### config.mk
export PLATFORM = asap7
export DESIGN_NAME = pipe_hazard_ctrl
export DESIGN_NICKNAME = d
export VERILOG_FILES = /design/src/rtl/pipe_hazard_ctrl.sv
export SDC_FILE = /design/constraint.sdc
export NUM_CORES = 1
export LEC_CHECK = 0
export CELL_PAD_IN_SITES_DETAIL_PLACEMENT = 0
export CELL_PAD_IN_SITES_GLOBAL_PLACEMENT = 2
export CORE_MARGIN = 1
export CORE_UTILIZATION = 37
export CORNER = BC
export DETAILED_ROUTE_END_ITERATION = 7
export DONT_BUFFER_PORTS = 1
export GPL_TIMING_DRIVEN = 0
export PLACE_DENSITY = 0.75
export SYNTH_ARGS = -nofsm -noshare
export SYNTH_HDL_FRONTEND = slang
export SYNTH_SLANG_ARGS = --single-unit
### constraint.sdc
# times in ps, capacitances in fF
create_clock -name clk -period 245 [get_ports clk]
set_clock_uncertainty 5 [all_clocks]
set_input_delay 0 -clock clk [delete_from_list [all_inputs] [get_ports clk]]
set_output_delay 0 -clock clk [all_outputs]
set_load 1 [all_outputs]
### src/rtl/pipe_hazard_ctrl.sv
// pipe_hazard_ctrl: 5-stage pipeline stall/flush sequencing (load-use, redirect, data-memory wait).
// Optional macro HAZARD_PERF_CNT_EN adds stall/flush cycle counters.
module pipe_hazard_ctrl #(
    parameter int REG_AW      = 5,
    parameter int MEM_TIMEOUT = 255
) (
    input  logic              clk,
    input  logic              rst_n,
    input  logic [REG_AW-1:0] id_rs1,
    input  logic [REG_AW-1:0] id_rs2,
    input  logic              id_use_rs1,
    input  logic              id_use_rs2,
    input  logic              ex_is_load,
    input  logic [REG_AW-1:0] ex_rd,
    input  logic              ex_redirect,
    input  logic              mem_req,
    input  logic              mem_ready,
    output logic              pc_stall,
    output logic              ifid_stall,
    output logic              ifid_flush,
    output logic              idex_flush,
    output logic              exmem_stall,
    output logic              memwb_flush,
    output logic              mem_timeout
`ifdef HAZARD_PERF_CNT_EN
    ,
    output logic [31:0]       perf_stall_cnt,
    output logic [31:0]       perf_flush_cnt
`endif
);

    typedef enum logic {RUN, MEM_WAIT} state_t;

    state_t     state_q, state_d;
    logic [7:0] wait_cnt_q, wait_cnt_d;
    logic       load_use, timeout_hit;
    logic       pc_stall_d, ifid_stall_d, ifid_flush_d, idex_flush_d;
    logic       exmem_stall_d, memwb_flush_d, mem_timeout_d;

    assign load_use    = ex_is_load && ex_rd != '0 &&
                         ((id_use_rs1 && id_rs1 == ex_rd) || (id_use_rs2 && id_rs2 == ex_rd));
    assign timeout_hit = wait_cnt_q == 8'(MEM_TIMEOUT);

    // Hazard decode: memory wait outranks redirect, which outranks load-use.
    always_comb begin
        state_d       = state_q;
        wait_cnt_d    = wait_cnt_q;
        pc_stall_d    = 1'b0;
        ifid_stall_d  = 1'b0;
        ifid_flush_d  = 1'b0;
        idex_flush_d  = 1'b0;
        exmem_stall_d = 1'b0;
        memwb_flush_d = 1'b0;
        mem_timeout_d = 1'b0;
        if (state_q == MEM_WAIT) begin
            if (mem_ready || timeout_hit) begin
                mem_timeout_d = !mem_ready;
                state_d       = RUN;
                wait_cnt_d    = 8'd0;
            end else begin
                pc_stall_d    = 1'b1;
                ifid_stall_d  = 1'b1;
                exmem_stall_d = 1'b1;
                memwb_flush_d = 1'b1;
                wait_cnt_d    = wait_cnt_q == 8'hFF ? wait_cnt_q : wait_cnt_q + 8'd1;
            end
        end else if (mem_req && !mem_ready) begin
            pc_stall_d    = 1'b1;
            ifid_stall_d  = 1'b1;
            exmem_stall_d = 1'b1;
            memwb_flush_d = 1'b1;
            state_d       = MEM_WAIT;
            wait_cnt_d    = 8'd1;
        end else if (ex_redirect) begin
            ifid_flush_d = 1'b1;
            idex_flush_d = 1'b1;
        end else if (load_use) begin
            pc_stall_d   = 1'b1;
            ifid_stall_d = 1'b1;
            idex_flush_d = 1'b1;
        end
    end

    // Outputs are forced low while reset is held so the pipeline sees no strobes.
    assign pc_stall    = pc_stall_d    & rst_n;
    assign ifid_stall  = ifid_stall_d  & rst_n;
    assign ifid_flush  = ifid_flush_d  & rst_n;
    assign idex_flush  = idex_flush_d  & rst_n;
    assign exmem_stall = exmem_stall_d & rst_n;
    assign memwb_flush = memwb_flush_d & rst_n;
    assign mem_timeout = mem_timeout_d & rst_n;

    // State and wait counter registers.
    always_ff @(posedge clk or negedge rst_n) begin
        if (!rst_n) begin
            state_q    <= RUN;
            wait_cnt_q <= 8'd0;
        end else begin
            state_q    <= state_d;
            wait_cnt_q <= wait_cnt_d;
        end
    end

`ifdef HAZARD_PERF_CNT_EN
    // Cycle counters for PC stalls and IF/ID flushes; wrap naturally.
    always_ff @(posedge clk or negedge rst_n) begin
        if (!rst_n) begin
            perf_stall_cnt <= 32'd0;
            perf_flush_cnt <= 32'd0;
        end else begin
            perf_stall_cnt <= perf_stall_cnt + {31'd0, pc_stall};
            perf_flush_cnt <= perf_flush_cnt + {31'd0, ifid_flush};
        end
    end
`endif

endmodule
==> results_dict.tcl, run 1 <==
set metrics [dict create \
    detail_route.vias_per_cell 5.84 \
    cts_buffer_depth 2 \
    port-buffer-count 0 \
    hold_violations 0 \
    fillers 154 \
    timing.rr.start "wait_cnt_q[1]$_DFFE_PN0P_" \
    dp_hpwl_um 160 \
    cts_setup_buffers 0 \
    drive_gt1_frac 0.438 \
    drt-total-wl_um 203 \
    synth_largest_area_cell "DFFASRHQNx1" \
    powerDensity_nw_per_um2 11000 \
    placedCellCount 120 \
    grt_pass1_vias 826 \
    place_area_um2 11.6 \
    fin_hold_ws_ps 0.854 \
    syn_avg_cell_area_um2 0.138 \
    cts_tree "built" \
    reg2regPathDepth 5 \
    die_w_um 7.25 \
    gp_congestion 0.492 \
    fmax_mhz 4830 \
    start_kind "flop" \
    wl_per_cell_um 1.51 \
    start_util 0.383 \
    dieArea_um2 52.5 \
    synth_top_area_frac 0.335 \
    seq_area_um2 3.41 \
    grt_pass1_wl_um 339 \
    multi_input_area_um2 6.25 \
    syn_to_final_growth_pct 24.3 \
    hp-class "in2reg" \
    final.min_clock_period_ps 207 \
    holdPathEnd "wait_cnt_q[6]$_DFFE_PN0P_" \
    grt_max_degree 11 \
    cts_resized 0 \
    rrSetupSlack_ps 53 \
    synthTopCellsByArea "DFFASRHQNx1 (33%), XNOR2x2 (16%), AND3x1 (6.9%), NAND2x1 (3.4%), AND4x1 (3.0%)" \
    tightest_slew_ps 41.0 \
    syn_area_um2 10.2 \
    finalSetupTns_ps 0 \
    ant_nets 0 \
    cts_hold_buffers 10 \
    ys_seq_area_frac 0.335 \
    crit_type "reg2out" \
    core_area_um2 26.6 \
    status "complete, no violations" \
    overflow 0 \
    fin_util 0.476 \
    worstHoldStart "mem_ready" \
    cp.required_ps 240 \
    post-route-worst-setup-slack_ps 38.2 \
    total_power_mw 0.140 \
    rsz0062_at_grt "false" \
    arrival_ps 202 \
    pre_cts_slack_ps 55.6 \
    grt_usage 0.0510 \
    drt_iter0_markers 10 \
    final_cells 134 \
    clk_pin_slew_ps 13 \
    die_h_um 7.25 \
    cts_max_level 1 \
    diodes 0 \
    fin_nets 120 \
    clock-root-buffer "BUFx2" \
    drc 0 \
    hold_depth 4 \
    firstDrtPassIters 2 \
    syn_inst 74 \
    clkSinkCount 9 \
    ys_types 27 \
    clk_latency_ps 28 \
    yosys_register_bits 9 \
    crit_path_start "wait_cnt_q[0]$_DFFE_PN0P_" \
    cts_buffers 3 \
    path_max_fanout 9 \
    placementRows 19 \
    slew_viol_final 0 \
    crit_path_end_kind "primary output" \
    fin_area_um2 12.7 \
    ir_drop_uv 6310 \
    r2r_end "wait_cnt_q[7]$_DFFE_PN0P_" \
    p_leak_nw 6.61 \
    yosysWarningCount 1 \
    finalSetupViolations 0 \
    io_pins 30 \
    finalCritPeriodShare 0.844 \
    relSlewSlack 0.872 \
    num_vias 783 \
    max_cap_viol_count 0 \
]
[synthesized netlist by cell type]
| master | instances |
|---|---|
| INVx1 | 4 |
| NOR2x1 | 2 |
| AO21x1 | 2 |
| AND3x1 | 8 |
| XOR2x2 | 1 |
| BUFx2 | 3 |
| OAI22x1 | 1 |
| OR3x1 | 3 |
| OA21x2 | 2 |
| AO21x2 | 1 |
| AND2x2 | 3 |
| BUFx3 | 1 |
| AO22x1 | 1 |
| OR4x2 | 2 |
| OR4x1 | 3 |
| AND4x1 | 3 |
| AO32x1 | 1 |
| OR5x1 | 1 |
| TIEHIx1 | 1 |
| AND2x4 | 1 |
| OAI21x1 | 2 |
| DFFASRHQNx1 | 9 |
| XNOR2x2 | 10 |
| NAND2x1 | 4 |
| OA211x2 | 2 |
| AOI21x1 | 1 |
| OR2x2 | 2 |
[worst max-delay path, cell delays in order (launching register included)]
cell and delay, ps:
DFFASRHQNx1 39, BUFx3 20, OR4x1 27, OA21x2 18, OR2x2 18, AND2x4 14, AO21x1 18, BUFx2 15
[flip-flops by register name, indices dropped and copies added, names as in the netlist]
signal and cells:
state_q 1, wait_cnt_q 8
[worst max path at each step]
stage,cells after the start,endpoint,slack [ps]
after floorplan,5,wait_cnt_q[7]$_DFFE_PN0P_,61
after global placement,5,wait_cnt_q[7]$_DFFE_PN0P_,55
after detailed placement,5,wait_cnt_q[7]$_DFFE_PN0P_,56
after CTS,7,pc_stall,38
after global routing,7,pc_stall,33
final,7,pc_stall,38
[final cells by class]
cell class                 count  area share
buffer                         4      0.0242
tap                           38      0.0875
multi-input combinational     56       0.494
clock buffer                   4      0.0230
inverter                       4      0.0138
sequential                     9       0.269
timing repair buffer          10      0.0575
tie                            9      0.0311
[routing by layer]
layer	wire length, um	vias up	share of wire	global-route usage
M1	-	296	-	-
M3	88	59	0.43	0.0962
M2	73	406	0.36	0.103
M4	22	22	0.11	0.0284
M7	0	-	0	0
M5	18	0	0.089	0.0241
M6	0	0	0	0
[cells by family after synthesis]
family,Yosys count,share of synthesized area
AND/OR/NAND/NOR,32,0.298
flip-flops,9,0.335
other,1,0.00429
AO/OA/AOI/OAI,13,0.143
buffers and inverters,8,0.0472
XOR/XNOR,11,0.173
[power by group]
part           switching [mW]  internal (mW)  leakage, nW  total (mW)
combinational          0.0218         0.0287         5.50      0.0505
clock                  0.0197         0.0216        0.174      0.0413
sequential            0.00568         0.0425        0.938      0.0482
total                  0.0472         0.0928         6.61       0.140
[layout by cell type (no fill, tap or decap)]
cell	instances
AO21x1	2
XOR2x2	1
NAND2x1	4
AO32x1	1
AND4x1	3
OR2x2	2
AOI21x1	1
XNOR2x2	10
AND3x1	8
OR5x1	1
OR3x1	3
OR4x1	3
NOR2x1	2
TIEHIx1	9
AO21x2	1
OR4x2	2
BUFx2	17
BUFx3	1
AND2x2	3
INVx1	4
OAI21x1	2
OA21x2	2
AO22x1	1
OA211x2	2
DFFASRHQNx1	9
AND2x4	1
OAI22x1	1
No activity file was read; power rests on OpenSTA's default activity.
==> inputs of run 2 (changes only) <==
Settings changed: ABC_AREA set to 1.
Clock period 245 ps to 211 ps, I/O delays scaled along.
==> run 2 against run 1 <==
Net effect:
- sequential power increased by 18%
- first-iteration DRC count is 40% lower
- hold slack improved by 2.7 ps
- flip-flop and latch count did not move
- die area rose by 12%
- utilization up 0.72 points
- critical path type unchanged
- combinational power up 33%
- critical endpoint is now memwb_flush
- largest power group is now clock
==> results_dict.tcl, run 2 <==
set metrics [dict create \
    crit_type "reg2out" \
    dieArea_um2 59.0 \
    slew_viol_final 0 \
    clk_pin_slew_ps 14 \
    fin_area_um2 14.7 \
    num_vias 807 \
    firstDrtPassIters 2 \
    detail_route.vias_per_cell 5.14 \
    p_sw_mw 0.0661 \
    syn_avg_cell_area_um2 0.126 \
    ant_nets 0 \
    io_pins 30 \
    ir_drop_uv 9500 \
    drt_iter0_markers 6 \
    switching_share 0.330 \
    tightest_slew_ps 39.0 \
    postSynth.asyncResetShare 1.00 \
    synth_largest_area_cell "DFFASRHQNx1" \
    wl_per_cell_um 1.36 \
    p_leak_nw 7.22 \
    drc 0 \
    ys_types 26 \
    final.min_clock_period_ps 194 \
    cp.required_ps 206 \
    hold_violations 0 \
    die_h_um 7.68 \
    drt-total-wl_um 213 \
    status "complete, no violations" \
    cts_max_level 1 \
    port-buffer-count 0 \
    post-route-worst-setup-slack_ps 17.4 \
    synth_flop_cell "DFFASRHQNx1" \
    clockPowerShare 0.380 \
    arrival_ps 189 \
    diodes 0 \
    grt_pass1_wl_um 330 \
    pre_cts_slack_ps 28.6 \
    hp-class "in2reg" \
    grt_usage 0.0448 \
    powerDensity_nw_per_um2 13600 \
    clock-root-buffer "BUFx2" \
    largest_reg_flops 8 \
    syn_area_um2 11.9 \
    cts_tree "built" \
    syn_inst 95 \
    relSlewSlack 0.878 \
    cts_resized 0 \
    ys_seq_area_frac 0.286 \
    clkSinkCount 9 \
    synth_common_cells "INVx1 (18), NOR2x1 (12), DFFASRHQNx1 (9), NAND2x1 (8)" \
    fmax_mhz 5170 \
    core_area_um2 30.3 \
    rsz0062_at_grt "false" \
    yosys_register_bits 9 \
    fin_nets 141 \
    reg_top3 "wait_cnt_q (8), state_q (1)" \
    finalSetupViolations 0 \
    placementRows 20 \
    gp_congestion 0.473 \
    dp_hpwl_um 174 \
    synth_most_common_cell "INVx1" \
    crit_path_end_kind "primary output" \
    seq_power_share 0.284 \
    regMostFlops "wait_cnt_q" \
    start_kind "flop" \
    die_w_um 7.68 \
    finalCritPeriodShare 0.917 \
    synth_top_area_frac 0.286 \
    synthTopCellsByArea "DFFASRHQNx1 (29%), NOR2x1 (8.8%), XNOR2x2 (8.1%), INVx1 (6.6%), NAND2x1 (5.9%)" \
    path_max_fanout 4 \
    layout_common_cells "INVx1 (18), BUFx2 (13), NOR2x1 (12)" \
    fin_util 0.484 \
    finalSetupTns_ps 0 \
    cts_buffer_depth 2 \
    fin_hold_ws_ps 3.54 \
    pwr-share-comb 0.336 \
    place_area_um2 13.5 \
    syn_to_final_growth_pct 22.8 \
    yosysWarningCount 1 \
    cts_buffers 3 \
    clk_latency_ps 29 \
    max_cap_viol_count 0 \
    drive_gt1_frac 0.308 \
    grt_pass1_vias 839 \
    start_util 0.394 \
    final_common_cell "INVx1" \
    grt_max_degree 10 \
    overflow 0 \
    p_int_mw 0.134 \
]
-- run 2: cell type report --
cell class              instances  area [um2]
tie cells                       9       0.394
flip-flops and latches          9        3.41
multi-input cells              64        7.48
fillers                       187        15.7
repair buffers                 10       0.758
clock buffers                   4       0.452
plain buffers                   2       0.146
well taps                      40        1.17
inverters                      19       0.860
-- run 2: cell families after synthesis --
family / after synthesis / synth area share
other cells: 1 / 0.00366
compound gates: 21 / 0.193
xor+xnor: 7 / 0.0940
flops: 9 / 0.286
buf+inv: 21 / 0.0842
simple gates: 36 / 0.339
-- run 2: what timing repair did --
item | CTS | global route
hold buffers | 8 | 0
hold endpoints to repair | 14 | 0
endpoints found under the setup margin | 0 | 2
setup buffers | 0 | 2
-- run 2: path summary, 6_finish.rpt --
path | from | to | slack (ps) | cells past startpoint
worst max register to register | wait_cnt_q[0]$_DFFE_PN0P_ | wait_cnt_q[5]$_DFFE_PN0P_ | 28 | 7
worst min register to register | wait_cnt_q[3]$_DFFE_PN0P_ | wait_cnt_q[3]$_DFFE_PN0P_ | 44 | 2
max in group asynchronous | rst_n | wait_cnt_q[0]$_DFFE_PN0P_ | 179 | 5
min in group asynchronous | rst_n | wait_cnt_q[4]$_DFFE_PN0P_ | 9 | 5
worst max-delay path | wait_cnt_q[0]$_DFFE_PN0P_ | memwb_flush | 17 | 7
worst min-delay path | mem_req | state_q$_DFF_PN0_ | 4 | 3
-- run 2: metal layers --
metal | track usage | wire (um) | vias to the layer above
M1 | - | - | 335
M2 | 0.0855 | 76 | 415
M3 | 0.0815 | 95 | 37
M4 | 0.0304 | 21 | 20
M5 | 0.0253 | 20 | 0
M6 | 0 | 0 | 0
M7 | 0 | 0 | -
-- run 2: power by group through the flow --
stage | Sequential (mW) | Clock, mW | Combinational [mW]
6_report | 0.0568 | 0.0761 | 0.0671
5_1_grt | 0.0571 | 0.0801 | 0.0700
3_3_place_gp | 0.0582 | 0 | 0.0575
3_5_place_dp | 0.0583 | 0 | 0.0577
4_1_cts | 0.0572 | 0.0773 | 0.0637
2_1_floorplan | 0.0576 | 0 | 0.0546
-- run 2: critical path: stages (launching register included) --
cell	delay [ps]
DFFASRHQNx1	52
NOR2x2	16
NAND2x2	18
NOR3x2	15
AOI21x1	17
OAI21x1	13
INVx1	12
BUFx2	15
-- run 2: metrics by stage --
stage	std cells	total power, mW
2_1_floorplan	103	0.112
3_3_place_gp	143	0.116
6_report	157	0.200
3_5_place_dp	143	0.116
4_1_cts	155	0.198
5_1_grt	157	0.207
==> inputs of run 3 (changes only) <==
Settings changed: CORE_MARGIN 1 to unset, RECOVER_POWER set to 50.
==> run 3 against run 2 <==
Net effect:
- final area is 0.89% lower
- total power barely moved
- sequential power about the same
- hold slack barely moved
- register-to-register slack lost 4 ps
- wire length decreased by 0.47%
- sequential share of layout area increased by 0.21 points
- final cell count stayed put
- worst setup slack worse by 4.0 ps
- combinational power about the same
- fmax fell by 2.0%
==> results_dict.tcl, run 3 (same netlist as run 2, synthesis figures left out) <==
set metrics [dict create \
    post-route-worst-setup-slack_ps 13.4 \
    syn_to_final_growth_pct 21.7 \
    seq_area_um2 3.41 \
    cp.required_ps 206 \
    drt_iter0_markers 10 \
    die_w_um 7.68 \
    path_max_fanout 4 \
    regMostFlops "wait_cnt_q" \
    cp_slowest_cell "DFFASRHQNx1" \
    drive_gt1_frac 0.299 \
    ant_nets 0 \
    hold_violations 0 \
    relSlewSlack 0.890 \
    fin_util 0.479 \
    fin_nets 141 \
    total_power_mw 0.200 \
    start_util 0.394 \
    start_kind "flop" \
    finalSetupTns_ps 0 \
    cts_max_level 1 \
    finalSetupViolations 0 \
    final_common_cell "INVx1" \
    hp-class "in2reg" \
    clk_latency_ps 29 \
    status "complete, no violations" \
    clkSinkCount 9 \
    crit_path_end_kind "primary output" \
    clock-root-buffer "BUFx2" \
    max_cap_viol_count 0 \
    fin_hold_ws_ps 3.54 \
    drc 0 \
    tightest_slew_ps 35.1 \
    largest_reg_flops 8 \
    wl_m3_um 94 \
    final_cells 157 \
    cts_tree "built" \
    place_area_um2 13.5 \
    reg_top3 "wait_cnt_q (8), state_q (1)" \
    num_vias 811 \
    crit_chain "NOR2x2, NAND2x2, NOR3x1, AOI21x1, OAI21x1, OAI21x1, BUFx2" \
    fin_area_um2 14.5 \
    placementRows 20 \
    crit_top_cell "OAI21x1" \
    hold_depth 3 \
    grt_pass1_wl_um 330 \
    cts_buffer_depth 2 \
    rsz0062_at_grt "false" \
    grt_pass1_vias 839 \
    cts_buffers 3 \
    arrival_ps 193 \
    detail_route.vias_per_cell 5.17 \
    fmax_mhz 5060 \
    clk_pin_slew_ps 14 \
    port-buffer-count 0 \
    ir_drop_uv 9500 \
    wl_m4_um 21 \
    overflow 0 \
    powerDensity_nw_per_um2 13700 \
    fillers 186 \
    top_layer "M5" \
    slew_viol_final 0 \
    diodes 0 \
    p_leak_nw 7.21 \
    final.min_clock_period_ps 198 \
    placedCellCount 143 \
    io_pins 30 \
    layout_common_cells "INVx1 (18), BUFx2 (13), NOR2x1 (12)" \
    multi_input_area_um2 7.35 \
    reg2regPathDepth 7 \
    core_area_um2 30.3 \
    drt-total-wl_um 212 \
    firstDrtPassIters 2 \
    pre_cts_slack_ps 28.6 \
    max_stage_delay_ps 53 \
    dp_hpwl_um 174 \
    dieArea_um2 59.0 \
    die_h_um 7.68 \
    finalCritPeriodShare 0.936 \
    gp_congestion 0.473 \
    wl_per_cell_um 1.35 \
    grt_max_degree 10 \
    wirelength_m2_um 75 \
    crit_type "reg2out" \
    grt_usage 0.0448 \
]
## run 3: cell types whose count changed in the layout (fill, tap and decap cells not counted)
cell and change:
NOR3x1 +1, NOR3x2 -1
## run 3: repair_timing
item,in CTS,in global routing
hold endpoints to repair,14,0
setup buffers,0,2
hold buffers,8,0
setup endpoints to repair,0,2
resized for setup,0,0
## run 3: worst max-delay path, delay by kind of cell, from the launching register on
family / cells / cell delay, ps
DFF: 1 / 53
and+or+nand+nor: 3 / 45
buffers and inverters: 1 / 16
AOI/OAI and AO/OA: 3 / 47
## run 3: layout make-up
cell class                 count  share of cell area
buffer                         2              0.0100
inverter                      19              0.0592
tie                            9              0.0271
multi-input combinational     64               0.506
timing repair buffer          10              0.0522
clock buffer                   4              0.0311
sequential                     9               0.235
tap                           40              0.0802
## run 3: worst paths after layout
check	start	end	slack [ps]
hold / removal	mem_req	state_q$_DFF_PN0_	4
hold reg to reg	wait_cnt_q[3]$_DFFE_PN0P_	wait_cnt_q[3]$_DFFE_PN0P_	44
setup reg to reg	wait_cnt_q[0]$_DFFE_PN0P_	wait_cnt_q[5]$_DFFE_PN0P_	24
max in group asynchronous	rst_n	wait_cnt_q[0]$_DFFE_PN0P_	179
setup / recovery	wait_cnt_q[0]$_DFFE_PN0P_	pc_stall	13
min in group asynchronous	rst_n	wait_cnt_q[4]$_DFFE_PN0P_	9
## run 3: layer usage
layer,up-vias,global-route usage
M7,-,0
M6,0,0
M5,0,0.0253
M4,20,0.0304
M3,39,0.0815
M2,416,0.0855
M1,336,-
## run 3: where the power goes
part | switching [mW] | total, mW | leakage [nW] | internal, mW
logic | 0.0336 | 0.0671 | 5.91 | 0.0335
registers | 0.00723 | 0.0568 | 0.938 | 0.0496
clock network | 0.0251 | 0.0759 | 0.359 | 0.0508
total | 0.0659 | 0.200 | 7.21 | 0.134
